### src/rtl/uart_pkg.sv
// Shared definitions for the oversampling UART receiver.
// UART_RX_PARITY_EN adds the PARITY state to the FSM encoding.
package uart_pkg;

    typedef enum logic [2:0] {
        IDLE,
        START,
        DATA,
`ifdef UART_RX_PARITY_EN
        PARITY,
`endif
        STOP,
        WAIT_HI
    } uart_state_e;

    localparam int PARITY_EVEN = 0;
    localparam int PARITY_ODD  = 1;

endpackage

### src/rtl/uart_sync.sv
// Two-flop synchronizer for the asynchronous serial line; resets to the idle-high level.
module uart_sync (
    input  logic clk,
    input  logic rst_n,
    input  logic d_i,
    output logic q_o
);

    logic [1:0] sync_q;

    // shift the raw input through two flops
    always_ff @(posedge clk or negedge rst_n) begin
        if (!rst_n) sync_q <= 2'b11;
        else        sync_q <= {sync_q[0], d_i};
    end

    assign q_o = sync_q[1];

endmodule

### src/rtl/uart_rx_ovs.sv
// Oversampling UART receiver: mid-bit sampling, LSB-first, one stop bit.
// Optional parity bit is compiled in with the macro UART_RX_PARITY_EN;
// without it parity_err is tied low.
module uart_rx_ovs #(
    parameter int CLKS_PER_BIT = 16,
    parameter int DATA_BITS    = 8,
    parameter int PARITY_ODD   = 0
) (
    input  logic                 clk,
    input  logic                 rst_n,
    input  logic                 rx,
    output logic [DATA_BITS-1:0] dout,
    output logic                 rx_done,
    output logic                 frame_err,
    output logic                 parity_err
);

    import uart_pkg::*;

    localparam int TW = $clog2(CLKS_PER_BIT) + 1;
    localparam int BW = $clog2(DATA_BITS + 1);
    localparam logic [TW-1:0] HALF_M1  = TW'(CLKS_PER_BIT / 2 - 1);
    localparam logic [TW-1:0] BIT_M1   = TW'(CLKS_PER_BIT - 1);
    localparam logic [BW-1:0] LAST_BIT = BW'(DATA_BITS - 1);

    if (CLKS_PER_BIT < 4 || DATA_BITS < 5 || DATA_BITS > 9 ||
        PARITY_ODD < 0 || PARITY_ODD > 1) begin : g_bad_cfg
        $error("uart_rx_ovs: illegal parameter set");
    end

    uart_state_e          state_q, state_d;
    logic [TW-1:0]        tick_q, tick_d;
    logic [BW-1:0]        bit_q, bit_d;
    logic [DATA_BITS-1:0] shift_q, shift_d;
    logic [DATA_BITS-1:0] dout_q, dout_d;
    logic                 done_q, done_d;
    logic                 ferr_q, ferr_d;
    logic                 rx_s;
    logic                 sample;

    uart_sync u_sync (
        .clk   (clk),
        .rst_n (rst_n),
        .d_i   (rx),
        .q_o   (rx_s)
    );

    // START samples half a bit after t0; every later sample is a full bit later
    assign sample = (state_q == START) ? (tick_q == HALF_M1) : (tick_q == BIT_M1);

    // state register
    always_ff @(posedge clk or negedge rst_n) begin
        if (!rst_n) state_q <= IDLE;
        else        state_q <= state_d;
    end

    // next-state logic
    always_comb begin
        state_d = state_q;
        unique case (state_q)
            IDLE:    if (!rx_s) state_d = START;
            START:   if (sample) state_d = rx_s ? IDLE : DATA;
            DATA: begin
                if (sample && bit_q == LAST_BIT) begin
`ifdef UART_RX_PARITY_EN
                    state_d = PARITY;
`else
                    state_d = STOP;
`endif
                end
            end
`ifdef UART_RX_PARITY_EN
            PARITY:  if (sample) state_d = STOP;
`endif
            STOP:    if (sample) state_d = rx_s ? IDLE : WAIT_HI;
            WAIT_HI: if (rx_s) state_d = IDLE;
            default: state_d = IDLE;
        endcase
    end

`ifdef UART_RX_PARITY_EN
    localparam logic ODD_SEL = 1'(PARITY_ODD != uart_pkg::PARITY_EVEN);
    logic par_q, par_d;
    logic perr_q, perr_d;
`endif

    // counters, shift register and result registers, driven by the current state
    always_comb begin
        tick_d  = sample ? '0 : tick_q + 1'b1;
        bit_d   = bit_q;
        shift_d = shift_q;
        dout_d  = dout_q;
        done_d  = 1'b0;
        ferr_d  = ferr_q;
`ifdef UART_RX_PARITY_EN
        par_d   = par_q;
        perr_d  = perr_q;
`endif
        case (state_q)
            IDLE, WAIT_HI: begin
                tick_d = '0;
                bit_d  = '0;
            end
            DATA: begin
                // shifting in from the top leaves bit i at index i after the last bit
                if (sample) begin
                    shift_d = {rx_s, shift_q[DATA_BITS-1:1]};
                    bit_d   = bit_q + 1'b1;
                end
            end
`ifdef UART_RX_PARITY_EN
            PARITY: if (sample) par_d = rx_s;
`endif
            STOP: begin
                if (sample) begin
                    done_d = 1'b1;
                    dout_d = shift_q;
                    ferr_d = ~rx_s;
`ifdef UART_RX_PARITY_EN
                    perr_d = par_q ^ (^shift_q) ^ ODD_SEL;
`endif
                end
            end
            default: ;
        endcase
    end

    // datapath registers
    always_ff @(posedge clk or negedge rst_n) begin
        if (!rst_n) begin
            tick_q  <= '0;
            bit_q   <= '0;
            shift_q <= '0;
            dout_q  <= '0;
            done_q  <= 1'b0;
            ferr_q  <= 1'b0;
`ifdef UART_RX_PARITY_EN
            par_q   <= 1'b0;
            perr_q  <= 1'b0;
`endif
        end else begin
            tick_q  <= tick_d;
            bit_q   <= bit_d;
            shift_q <= shift_d;
            dout_q  <= dout_d;
            done_q  <= done_d;
            ferr_q  <= ferr_d;
`ifdef UART_RX_PARITY_EN
            par_q   <= par_d;
            perr_q  <= perr_d;
`endif
        end
    end

    assign dout      = dout_q;
    assign rx_done   = done_q;
    assign frame_err = ferr_q;
`ifdef UART_RX_PARITY_EN
    assign parity_err = perr_q;
`else
    assign parity_err = 1'b0;
`endif

endmodule

### config.mk
export PLATFORM = asap7
export DESIGN_NAME = uart_rx_ovs
export DESIGN_NICKNAME = d
export VERILOG_FILES = /design/src/rtl/uart_pkg.sv /design/src/rtl/uart_sync.sv /design/src/rtl/uart_rx_ovs.sv
export SDC_FILE = /design/constraint.sdc
export NUM_CORES = 1
export LEC_CHECK = 0
export ABC_CLOCK_PERIOD_IN_PS = 250
export BUFFER_PORTS_ARGS = -buffer_cell BUFx2_ASAP7_75t_R
export CAP_MARGIN = 20
export CORE_ASPECT_RATIO = 1.25
export CORE_MARGIN = 1.2
export CORE_UTILIZATION = 59
export CORNER = BC
export CTS_CLUSTER_SIZE = 10
export DETAILED_ROUTE_END_ITERATION = 10
export PLACE_DENSITY = 0.8
export SLEW_MARGIN = 20
export SYNTH_ARGS = -nofsm -noshare
export SYNTH_HDL_FRONTEND = slang
export SYNTH_SLANG_ARGS = --single-unit
### constraint.sdc
# times in ps, capacitances in fF
create_clock -name clk -period 250 [get_ports clk]
set_input_delay 75 -clock clk [delete_from_list [all_inputs] [get_ports clk]]
set_output_delay 75 -clock clk [all_outputs]
set_load 2 [all_outputs]
### asap7_excerpts/config.mk
# From asap7/config.mk (excerpt)
# A value set with ?= is a default, which the design's own settings replace.
export DONT_USE_CELLS          = *x1p*_ASAP7* *xp*_ASAP7*
export DONT_USE_CELLS          += SDF* ICG*
export IO_PLACER_H             ?= M4
export IO_PLACER_V             ?= M5
export PLACE_DENSITY ?= 0.60
export MIN_ROUTING_LAYER       ?= M2
export MIN_CLK_ROUTING_LAYER   ?= M4
export MAX_ROUTING_LAYER       ?= M7
### asap7_excerpts/tech.lef
# From asap7/lef/asap7_tech_1x_201209.lef (excerpt)
LAYER M1
  TYPE ROUTING ;
  DIRECTION VERTICAL ;
  PITCH 0.036 ;
  WIDTH 0.018 ;
END M1
LAYER M2
  TYPE ROUTING ;
  DIRECTION HORIZONTAL ;
  WIDTH 0.018 ;
  PITCH 0.045 0.036 ;
END M2
LAYER M3
  TYPE ROUTING ;
  DIRECTION VERTICAL ;
  PITCH 0.036 ;
  WIDTH 0.018 ;
END M3
LAYER M4
  TYPE ROUTING ;
  DIRECTION HORIZONTAL ;
  PITCH 0.048 ;
  WIDTH 0.024 ;
END M4
LAYER M5
  TYPE ROUTING ;
  DIRECTION VERTICAL ;
  PITCH 0.048 ;
  WIDTH 0.024 ;
END M5
LAYER M6
  TYPE ROUTING ;
  DIRECTION HORIZONTAL ;
  PITCH 0.064 ;
  WIDTH 0.032 ;
END M6
LAYER M7
  TYPE ROUTING ;
  DIRECTION VERTICAL ;
  PITCH 0.064 ;
  WIDTH 0.032 ;
  TYPE ROUTING ;
  DIRECTION VERTICAL ;
END M7
# From asap7/lef/asap7sc7p5t_28_R_1x_220121a.lef (excerpt)
SITE asap7sc7p5t
  CLASS CORE ;
  SIZE 0.054 BY 0.270 ;
END asap7sc7p5t
### asap7_excerpts/setRC.tcl
# From asap7/setRC.tcl (excerpt)
# kohm/um and fF/um, for estimates until the routed wires are extracted.
set_layer_rc -layer M2 -resistance 4.62311E-02 -capacitance 1.84542E-01
set_layer_rc -layer M3 -resistance 3.63251E-02 -capacitance 1.53955E-01
set_layer_rc -layer M4 -resistance 2.03083E-02 -capacitance 1.89434E-01
set_layer_rc -layer M5 -resistance 1.93005E-02 -capacitance 1.71593E-01
set_layer_rc -layer M6 -resistance 1.18619E-02 -capacitance 1.76146E-01
set_layer_rc -layer M7 -resistance 1.25311E-02 -capacitance 1.47030E-01
set_wire_rc -signal -resistance 3.23151E-02 -capacitance 1.73323E-01
set_wire_rc -clock -resistance 5.13971E-02 -capacitance 1.44549E-01
### asap7_excerpts/cells.lib
/* An excerpt, not the whole library; the values are those that the flow read. Cells: for some kinds
   of gate, the type with the most total area after synthesis (run 1). Some cells of the worst setup
   path after synthesis (run 1) are included. Some of that path's arcs have their delay table, with
   only the index points near the path's slews and loads. Further tables are examples, with their
   first few index points only. Units and nominal conditions, the same in each file, are given once.
   Other cells, attributes and tables are omitted. */
/* asap7/lib/NLDM/asap7sc7p5t_AO_RVT_FF_nldm_211120.lib.gz */
library (asap7sc7p5t_AO_RVT_FF_nldm_211120) {
  delay_model : table_lookup;
  capacitive_load_unit (1,ff);
  leakage_power_unit : "1pW";
  time_unit : "1ps";
  voltage_unit : "1V";
  nom_temperature : 0;
  nom_voltage : 0.77;
  operating_conditions (PVT_0P77V_0C) {
    process : 1;
    temperature : 0;
    voltage : 0.77;
  }
  lu_table_template (delay_template_7x7_x1) {
    variable_1 : input_net_transition;
    variable_2 : total_output_net_capacitance;
  }
  cell (AO21x2_ASAP7_75t_R) {
    area : 0.10206;
    pin (Y) {
      direction : output;
      function : "(A1 * A2) + (B)";
      timing () {
        related_pin : "A2";
        timing_sense : positive_unate;
        timing_type : combinational;
        cell_rise (delay_template_7x7_x1) {
          index_1 ("10, 20");
          index_2 ("1.44, 2.88");
          values ( \
            "16.5757, 19.0694", \
            "19.1779, 21.6981" \
          );
        }
      }
    }
    pin (A1) {
      direction : input;
      capacitance : 0.619635;
    }
    pin (A2) {
      direction : input;
      capacitance : 0.635558;
    }
    pin (B) {
      direction : input;
      capacitance : 0.635811;
    }
  }
}
/* asap7/lib/NLDM/asap7sc7p5t_INVBUF_RVT_FF_nldm_220122.lib.gz */
library (asap7sc7p5t_INVBUF_RVT_FF_nldm_211120) {
  lu_table_template (delay_template_7x7_x1) {
    variable_1 : input_net_transition;
    variable_2 : total_output_net_capacitance;
  }
  cell (BUFx6f_ASAP7_75t_R) {
    area : 0.1458;
    pin (Y) {
      direction : output;
      function : "A";
      timing () {
        related_pin : "A";
        timing_sense : positive_unate;
        timing_type : combinational;
        cell_rise (delay_template_7x7_x1) {
          index_1 ("10, 20, 40");
          index_2 ("5.76, 11.52");
          values ( \
            "14.4453, 17.3573", \
            "17.0001, 19.9247", \
            "20.5212, 23.5191" \
          );
        }
      }
    }
    pin (A) {
      direction : input;
      capacitance : 1.33316;
    }
  }
  cell (INVx2_ASAP7_75t_R) {
    area : 0.05832;
    pin (Y) {
      direction : output;
      function : "!A";
      timing () {
        related_pin : "A";
        timing_sense : negative_unate;
        timing_type : combinational;
        cell_rise (delay_template_7x7_x1) {
          index_1 ("40, 80, 160");
          index_2 ("1.44, 2.88, 5.76");
          values ( \
            "10.978, 14.9511, 21.1601", \
            "14.7425, 20.1642, 28.4331", \
            "20.3441, 27.3995, 38.5863" \
          );
        }
      }
    }
    pin (A) {
      direction : input;
      capacitance : 1.32045;
    }
  }
}
/* asap7/lib/NLDM/asap7sc7p5t_OA_RVT_FF_nldm_211120.lib.gz */
library (asap7sc7p5t_OA_RVT_FF_nldm_211120) {
  power_lut_template (power_template_7x7_x1) {
    variable_1 : input_transition_time;
    variable_2 : total_output_net_capacitance;
  }
  cell (OA21x2_ASAP7_75t_R) {
    area : 0.10206;
    leakage_power () {
      value : 118.393;
    }
    pin (Y) {
      direction : output;
      function : "(A1 * B) + (A2 * B)";
      internal_power () {
        related_pin : "B";
        when : "(!A1 * A2)";
        rise_power (power_template_7x7_x1) {
          index_1 ("5, 10, 20");
          index_2 ("1.44, 2.88, 5.76");
          values ( \
            "0.2211, 0.231332, 0.242734", \
            "0.215092, 0.224645, 0.236653", \
            "0.210249, 0.217085, 0.221296" \
          );
        }
      }
    }
    pin (A1) {
      direction : input;
      capacitance : 0.618357;
    }
    pin (A2) {
      direction : input;
      capacitance : 0.64849;
    }
    pin (B) {
      direction : input;
      capacitance : 0.636321;
    }
  }
}
/* asap7/lib/NLDM/asap7sc7p5t_SIMPLE_RVT_FF_nldm_211120.lib.gz */
library (asap7sc7p5t_SIMPLE_RVT_FF_nldm_250407) {
  lu_table_template (delay_template_7x7) {
    variable_1 : input_net_transition;
    variable_2 : total_output_net_capacitance;
  }
  cell (AND2x2_ASAP7_75t_R) {
    area : 0.08748;
    cell_leakage_power : 91.3895;
    leakage_power () {
      value : 91.3895;
    }
    pin (Y) {
      direction : output;
      function : "(A * B)";
    }
    pin (A) {
      direction : input;
      capacitance : 0.565527;
    }
    pin (B) {
      direction : input;
      capacitance : 0.577011;
    }
  }
  cell (AND4x2_ASAP7_75t_R) {
    area : 0.11664;
    pin (Y) {
      direction : output;
      function : "(A * B * C * D)";
      timing () {
        related_pin : "C";
        timing_sense : positive_unate;
        timing_type : combinational;
        cell_rise (delay_template_7x7) {
          index_1 ("5, 10");
          index_2 ("2.88, 5.76, 11.52");
          values ( \
            "29.2532, 34.5815, 43.5585", \
            "30.035, 35.3594, 44.3391" \
          );
        }
      }
    }
    pin (A) {
      direction : input;
      capacitance : 0.656848;
    }
    pin (B) {
      direction : input;
      capacitance : 0.613642;
    }
    pin (C) {
      direction : input;
      capacitance : 0.611367;
    }
    pin (D) {
      direction : input;
      capacitance : 0.629098;
    }
  }
  cell (NAND2x1_ASAP7_75t_R) {
    area : 0.08748;
    cell_leakage_power : 73.0228;
    leakage_power () {
      value : 73.0228;
    }
    pin (Y) {
      direction : output;
      function : "(!A) + (!B)";
    }
    pin (A) {
      direction : input;
      capacitance : 1.07898;
    }
    pin (B) {
      direction : input;
      capacitance : 1.08055;
    }
  }
}
/* asap7/lib/NLDM/asap7sc7p5t_SEQ_RVT_FF_nldm_220123.lib */
library (asap7sc7p5t_SEQ_RVT_FF_nldm_220123) {
  lu_table_template (delay_template_7x7) {
    variable_1 : input_net_transition;
    variable_2 : total_output_net_capacitance;
  }
  power_lut_template (passive_power_template_7x1) {
    variable_1 : input_transition_time;
  }
  cell (DFFASRHQNx1_ASAP7_75t_R) {
    area : 0.37908;
    leakage_power () {
      value : 190.671;
    }
    pin (QN) {
      direction : output;
      function : "IQN";
      timing () {
        related_pin : "CLK";
        timing_sense : non_unate;
        timing_type : rising_edge;
        cell_fall (delay_template_7x7) {
          index_1 ("5, 10");
          index_2 ("2.88, 5.76, 11.52, 23.04");
          values ( \
            "46.7566, 56.3899, 71.9257, 99.6584", \
            "48.2945, 57.9249, 73.4601, 101.169" \
          );
        }
      }
    }
    pin (CLK) {
      direction : input;
      capacitance : 0.503152;
      internal_power () {
        when : "(!D * !RESETN * !SETN * !QN)";
        rise_power (passive_power_template_7x1) {
          index_1 ("5, 10, 20");
          values ( \
            "0.3345, 0.32966, 0.324972" \
          );
        }
      }
    }
    pin (D) {
      direction : input;
      capacitance : 0.623429;
    }
    pin (RESETN) {
      direction : input;
      capacitance : 0.802909;
    }
    pin (SETN) {
      direction : input;
      capacitance : 1.16446;
    }
    ff (IQN,IQNN) {
      clear : "!SETN";
      clocked_on : "CLK";
      next_state : "!D";
      preset : "!RESETN";
    }
  }
}
# [Use of the excerpt's cells after synthesis (run 1)]
[synth_cells_by_type] lib_cell="DFFASRHQNx1" count=32 area_um2=12.131
[synth_cells_by_type] lib_cell="OA21x2" count=11 area_um2=1.123
[synth_cells_by_type] lib_cell="AND2x2" count=12 area_um2=1.050
[synth_cells_by_type] lib_cell="NAND2x1" count=12 area_um2=1.050
[synth_cells_by_type] lib_cell="BUFx6f" count=3 area_um2=0.437
[synth_cells_by_type] lib_cell="AND4x2" count=1 area_um2=0.117
[synth_cells_by_type] lib_cell="AO21x2" count=1 area_um2=0.102
[synth_cells_by_type] lib_cell="INVx2" count=1 area_um2=0.058
[synth_cells_by_type] lib_cell="types not in the excerpt (28)" count=68 area_um2=6.619
[synth_cells_by_type] lib_cell="total" count=141 area_um2=22.686

# [Worst setup path after synthesis (run 1), arc by arc]
# OpenSTA, ideal clock, no wires.
[synth_path_start] path_kind="register -> register" launch_clock_arrival_ps=0.0
[synth_path_arcs] lib_cell="DFFASRHQNx1" arc="CLK to QN" edges="rise to fall" input_slew_ps=0.0 fanout=5 load_cap_fF=6.51 cell_delay_ps=56.9
[synth_path_arcs] lib_cell="INVx2" arc="A to Y" edges="fall to rise" input_slew_ps=43.9 fanout=7 load_cap_fF=5.06 cell_delay_ps=20.3
[synth_path_arcs] lib_cell="AO31x2" arc="A3 to Y" edges="rise to rise" input_slew_ps=25.0 fanout=2 load_cap_fF=1.13 cell_delay_ps=17.7
[synth_path_arcs] lib_cell="AND4x2" arc="C to Y" edges="rise to rise" input_slew_ps=9.0 fanout=7 load_cap_fF=5.31 cell_delay_ps=34.4
[synth_path_arcs] lib_cell="AND3x1" arc="B to Y" edges="rise to rise" input_slew_ps=24.0 fanout=1 load_cap_fF=1.33 cell_delay_ps=22.4
[synth_path_arcs] lib_cell="BUFx6f" arc="A to Y" edges="rise to rise" input_slew_ps=13.5 fanout=10 load_cap_fF=9.97 cell_delay_ps=17.5
[synth_path_arcs] lib_cell="AO21x2" arc="A2 to Y" edges="rise to rise" input_slew_ps=13.4 fanout=1 load_cap_fF=0.62 cell_delay_ps=16.1
[synth_path_end] arrival_time_ps=185.2 required_time_ps=235.3 path_slack_ps=50.2

==> metrics.txt, run 1 <==
synthesized instance count 141; global-route wire length before repair 608 microns; data arrival time of the critical path 242 ps; WL/cell 1.48 microns; Layout Cells excl Fill 239; worst-case headroom to the max-slew limit 67.3%; Detail Route Antenna Nets 0; clock root buffer BUFx2; TNS Setup 0 ps; fraction of final layout cells with drive strength greater than 1 31.7%; kind of capture point of the worst setup path flop; Reg-to-Reg Start tick_q[0]; post-synthesis sequential element count 32; Final HPWL DP 261 microns; M2 usage 12.2%; number of instances in the placed design 231; fill cell instance count of the final layout 194; reg-to-reg critical path endpoint bit_q[3]; Area growth syn-to-layout 17.2%; worst voltage drop across the vdd grid 11000 uV; number of port buffers 12; sequential cell area in the final layout 12.1 sq um; setup violation total in the final timing report 0; # hold bufs at CTS 0; effective utilization at floorplan 61.6%; critical path required time 274 ps; detailed-route via count 1408; largest area contributor in the netlist DFFASRHQNx1; Hold Path Stages 1; number of library cell types mapped by synthesis 36; setup slack, reg-to-reg 33 ps; core area 36.8 sq um; Vias per Instance 5.89; CTS Buffer Depth 2; maximum number of pins on one net before global-route repair 33; cells resized by post-CTS repair 0; cell types with the largest area share after synthesis DFFASRHQNx1 (53%), OA21x2 (4.9%), AND2x2 (4.6%); CTS H-tree lvls 2; critical path cell sequence OR4x1 > OR3x2 > OR3x2 > OR4x2 > NAND2x1; sink count of the clock tree 32; area share of the largest cell type after synthesis 53.5%; area of the multi-input gates 8.65 sq um; final clock period utilization by the worst path 86.9%; drt drc 0; worst hold-check path type reg -> reg; Global Route M4 Usage 2.49%; width of the die 7.95 microns; number of max-slew violations in the final report 0; number of global-route vias before repair 1347; worst min-delay path startpoint u_sync.sync_q[0]; Overflow after GRT 0; final routed wirelength across all metal layers 353 microns; insertion delay to the later sink of the worst-skew pair 37 ps; grt M3 use 14.2%; ant diodes 0; die area 74.2 sq um; Peak Freq 4600 MHz; maximum capacitance violations 0; number of clock buffers inserted by TritonCTS 5; minimum period implied by the final worst setup slack 217 ps; critical path launch point type flop; Syn. warnings 1; total design power 702 uW; mean instance size in the synthesized netlist 0.161 sq um; post-route core utilization 72.2%; Worst R2R Path Depth 5; final-report hold violation count 0; register area share after synthesis 53.5%; vertical extent of the die 9.33 microns; clock tree from TritonCTS built; least setup slack across all paths after layout 32.8 ps; clock edge transition at the registers on the reported setup and hold paths 21 ps; Setup Crit Path Kind reg -> reg; result of the run completed; capture endpoint of the worst hold path u_sync.sync_q[1]; I/O pin total 14; worst-case clock skew 2.62 ps; setup bufs post-CTS 0; Max stage delay cell, worst path DFFASRHQNx1; unrepaired setup endpoints after global routing false; slew of the pin with the lowest slew margin 105 ps; CP max FO 11; pre-CTS setup slack 37.4 ps; static leakage power 11.7 nW; last weighted congestion value of the routability-driven placer 0.484; Detailed Routing Iterations Pass 1 2; Detailed Route Iter0 Violations 26; longest individual stage delay on the worst path 57 ps; Power per Cell Area 26400 mW/mm^2; std cell rows 25; global routing usage summed across all routing layers 6.45%; most frequent cell on the critical path OR3x2; global route hottest layer M3; post-synth design cell area 22.7 sq um; final net count 191
layout by cell type (no fill, tap or decap), types with 3 or more instances in the layout:
master,Yosys,routed
AND3x1,4,4
TIEHIx1,1,32
AO21x1,3,3
OR4x1,3,3
INVx1,20,20
DFFASRHQNx1,32,32
OA21x2,11,11
AND5x1,3,3
BUFx2,1,18
NAND2x1,12,12
AND2x2,12,12
AOI21x1,8,8
BUFx3,1,4
layout make-up:
class,count,area share [%]
multi-input combinational,79,32.5
tie,33,5.43
clock inverter,1,0.274
tap,50,5.49
clock buffer,7,2.52
timing repair buffer,16,4.61
sequential,32,45.6
inverter,21,3.51
power by group:
part	leakage [nW]	total, mW	internal (mW)	switching, mW
combinational	7.77	0.271	0.137	0.134
clock	0.538	0.127	0.0610	0.0660
sequential	3.43	0.304	0.244	0.0593
total	11.7	0.702	0.442	0.260
critical path: cells and delay by family (launching register included):
family           cells  cell delay (ps)
DFF                  1               57
and+or+nand+nor      5              146
state kept, by name, summed over array words and instances, names as in the netlist:
| name | count |
|---|---|
| bit_q | 4 |
| dout | 8 |
| frame_err | 1 |
| rx_done | 1 |
| shift_q | 8 |
| state_q | 3 |
| tick_q | 5 |
| u_sync.sync_q | 2 |
cells by family (layout without fill, tap and decap cells):
family,after synthesis,after routing,share of synthesized area [%]
xor gates and xnor gates,2,2,1.41
buffers and inverters,28,45,8.03
other,2,33,0.386
DFF,32,32,53.5
AOI/OAI and AO/OA,32,32,17.0
and+or+nand+nor,45,45,19.7
metrics by stage:
stage / hold slack [ps] / area [sq um]
after floorplan: 30.8 / 24.0
after global placement: 31.2 / 25.8
after global routing: 32.0 / 26.6
after detailed placement: 31.5 / 25.8
final: 31.7 / 26.6
after CTS: 31.5 / 26.6
routing by layer:
| metal | part of all wire, % | routed length (microns) | vias to the layer above |
|---|---|---|---|
| M1 | - | - | 527 |
| M2 | 32 | 114 | 793 |
| M3 | 56 | 197 | 70 |
| M4 | 7.9 | 28 | 18 |
| M5 | 3.4 | 12 | 0 |
| M6 | 0 | 0 | 0 |
| M7 | 0 | 0 | - |
how the worst max path moves through the flow:
stage                    start       end  cells past startpoint
finish               tick_q[0]  bit_q[3]                      5
floorplan           state_q[0]  bit_q[0]                      6
global placement     tick_q[0]  bit_q[3]                      5
CTS                  tick_q[0]  bit_q[3]                      5
global route         tick_q[0]  bit_q[3]                      5
detailed placement   tick_q[0]  bit_q[3]                      5
cell usage after synthesis (all sizes together):
cell type  count
AND2          12
DFFASRHQN     32
AO32           1
BUF            7
AOI21          8
NAND2         12
NOR2           2
NOR3           2
XNOR2          1
AOI221         1
AND4           2
AO21           4
OR2            1
AO31           1
OAI21          1
AND5           3
OA211          1
AND3           4
INV           21
OR3            2
OR4            5
TIEHI          1
OA21          11
TIELO          1
AO221          2
AOI211         2
XOR2           1
Note: power is estimated with default switching activity, not from simulation.
==> run 2, diff against run 1 <==
--- a/config.mk
+++ b/config.mk
@@ -14,7 +14,7 @@
 export CORNER = BC
 export CTS_CLUSTER_SIZE = 10
 export DETAILED_ROUTE_END_ITERATION = 10
-export PLACE_DENSITY = 0.8
+export PLACE_DENSITY = 0.78
 export SLEW_MARGIN = 20
 export SYNTH_ARGS = -nofsm -noshare
 export SYNTH_HDL_FRONTEND = slang
==> metrics.txt, run 2 (synthesized netlist as in run 1, its figures left out) <==
result of the run completed (unchanged); setup bufs post-CTS 0 (unchanged); WL/cell 1.40 microns (was 1.48 microns); setup slack, reg-to-reg 34 ps (was 33 ps); clock tree from TritonCTS built (unchanged); vertical extent of the die 9.33 microns (unchanged); clock edge transition at the registers on the reported setup and hold paths 20 ps (was 21 ps); ant diodes 0 (unchanged); final net count 191 (unchanged); setup violation total in the final timing report 0 (unchanged); critical path launch point type flop (unchanged); CTS Buffer Depth 2 (unchanged); width of the die 7.95 microns (unchanged); area of the multi-input gates 8.65 sq um (unchanged); Comb power frac 39.1% (was 38.7%); # hold bufs at CTS 0 (unchanged); sink count of the clock tree 32 (unchanged); sum of M3 wire segment lengths after detailed routing 186 microns (was 197 microns); total design power 688 uW (was 702 uW); unrepaired setup endpoints after global routing false (unchanged); final routed wirelength across all metal layers 334 microns (was 353 microns); kind of capture point of the worst setup path flop (unchanged); drt drc 0 (unchanged); effective utilization at floorplan 61.6% (unchanged); global-route wire length before repair 589 microns (was 608 microns); Final HPWL DP 242 microns (was 261 microns); fraction of final layout cells with drive strength greater than 1 31.7% (unchanged); core area 36.8 sq um (unchanged); share of total power in the clock network 16.8% (was 18.1%); detailed-route via count 1385 (was 1408); Area growth syn-to-layout 16.9% (was 17.2%); last weighted congestion value of the routability-driven placer 0.487 (was 0.484); I/O pin total 14 (unchanged); leading cell types in the layout, fill and taps excluded DFFASRHQNx1 (32), TIEHIx1 (32), INVx1 (20) (unchanged); final-report hold violation count 0 (unchanged); number of max-slew violations in the final report 0 (unchanged); std cell rows 25 (unchanged); sequential cell area in the final layout 12.1 sq um (unchanged); worst voltage drop across the vdd grid 9930 uV (was 11000 uV); relative contribution of sequential cells to total power 44.0% (was 43.3%); number of port buffers 12 (unchanged); capture endpoint of the worst hold path u_sync.sync_q[1] (unchanged); Worst R2R Path Depth 5 (unchanged); worst min-delay path startpoint u_sync.sync_q[0] (unchanged); Peak Freq 4630 MHz (was 4600 MHz); wire length on M4 30 microns (was 28 microns); fill cell instance count of the final layout 183 (was 194); Vias per Instance 5.79 (was 5.89); worst-case headroom to the max-slew limit 67.2% (was 67.3%); slew of the pin with the lowest slew margin 105 ps (about the same); maximum capacitance violations 0 (unchanged); internal power summed over all cells 436 uW (was 442 uW); CTS H-tree lvls 2 (unchanged); post-route core utilization 72.0% (was 72.2%); cells resized by post-CTS repair 0 (unchanged); Power per Cell Area 25900 mW/mm^2 (was 26400 mW/mm^2); Setup Crit Path Kind reg -> reg (unchanged); Switching Fraction 36.6% (was 37.0%); die area 74.2 sq um (unchanged); Detailed Route Iter0 Violations 23 (was 26); critical path required time 274 ps (about the same); Detailed Routing Iterations Pass 1 2 (unchanged); Detail Route Antenna Nets 0 (unchanged); CP max FO 11 (unchanged); number of clock buffers inserted by TritonCTS 5 (unchanged); TNS Setup 0 ps (unchanged); maximum number of pins on one net before global-route repair 33 (unchanged); minimum period implied by the final worst setup slack 216 ps (was 217 ps); M2 routed wirelength after detailed routing 109 microns (was 114 microns); data arrival time of the critical path 240 ps (was 242 ps); worst hold-check path type reg -> reg (unchanged); clock root buffer BUFx2 (unchanged); Reg-to-Reg Start tick_q[0] (unchanged); number of global-route vias before repair 1336 (was 1347); global routing usage summed across all routing layers 6.30% (was 6.45%); final clock period utilization by the worst path 86.4% (was 86.9%); reg-to-reg critical path endpoint bit_q[3] (unchanged); worst-case clock skew 3.00 ps (was 2.62 ps); Hold Path Stages 1 (unchanged); Overflow after GRT 0 (unchanged); placed cell areas 25.8 sq um (unchanged); insertion delay to the later sink of the worst-skew pair 36 ps (was 37 ps); static leakage power 11.7 nW (about the same); fin area 26.5 sq um (was 26.6 sq um); switching power total 251 uW (was 260 uW)
run 2: changes by cell type in the layout (fill, tap and decap cells not counted):
| cell | before | now |
|---|---|---|
| BUFx12 | 1 | 0 |
| BUFx2 | 18 | 19 |
| BUFx8 | 0 | 1 |
| INVx3 | 1 | 0 |
run 2: metal layers:
layer	up-vias	share of wire [%]	GRT usage [%]
M7	-	0	0
M6	0	0	0
M5	0	2.1	2.17
M4	14	9.0	2.61
M3	71	56	13.5
M2	773	33	12.3
M1	527	-	-
run 2: power groups by stage:
stage | registers (mW) | clock network, mW | logic [mW]
4_1_cts | 0.303 | 0.117 | 0.270
6_report | 0.303 | 0.116 | 0.269
5_1_grt | 0.308 | 0.124 | 0.284
2_1_floorplan | 0.305 | 0 | 0.229
3_3_place_gp | 0.306 | 0 | 0.265
3_5_place_dp | 0.309 | 0 | 0.268
run 2: critical path: stages, from the launching register on:
cell	delay [ps]
DFFASRHQNx1	57
OR4x1	33
OR3x2	32
OR3x2	38
OR4x2	34
NAND2x1	8
run 2: stage by stage:
| stage | setup WS, ps | hold slack, ps | std cells |
|---|---|---|---|
| after floorplan | 50.2 | 30.8 | 172 |
| after global placement | 41.2 | 31.5 | 231 |
| after detailed placement | 36.7 | 32.0 | 231 |
| after CTS | 32.4 | 32.1 | 239 |
| after global routing | 27.5 | 32.0 | 239 |
| final | 34.0 | 31.9 | 239 |
run 2: area by class of cell:
cell class	count	share of cell area (%)
inverter	21	3.52
sequential	32	45.7
tap	50	5.50
tie	33	5.44
timing repair buffer	16	4.62
multi-input combinational	79	32.6
clock buffer	8	2.58
run 2: worst max-delay path by stage:
stage | slack, ps | depth (start not counted) | end | from
2_1_floorplan | 50 | 6 | bit_q[0] | state_q[0]
3_3_place_gp | 41 | 5 | bit_q[3] | tick_q[0]
3_5_place_dp | 37 | 5 | bit_q[3] | tick_q[0]
4_1_cts | 32 | 5 | bit_q[3] | tick_q[0]
5_1_grt | 27 | 5 | bit_q[3] | tick_q[0]
6_report | 34 | 5 | bit_q[3] | tick_q[0]
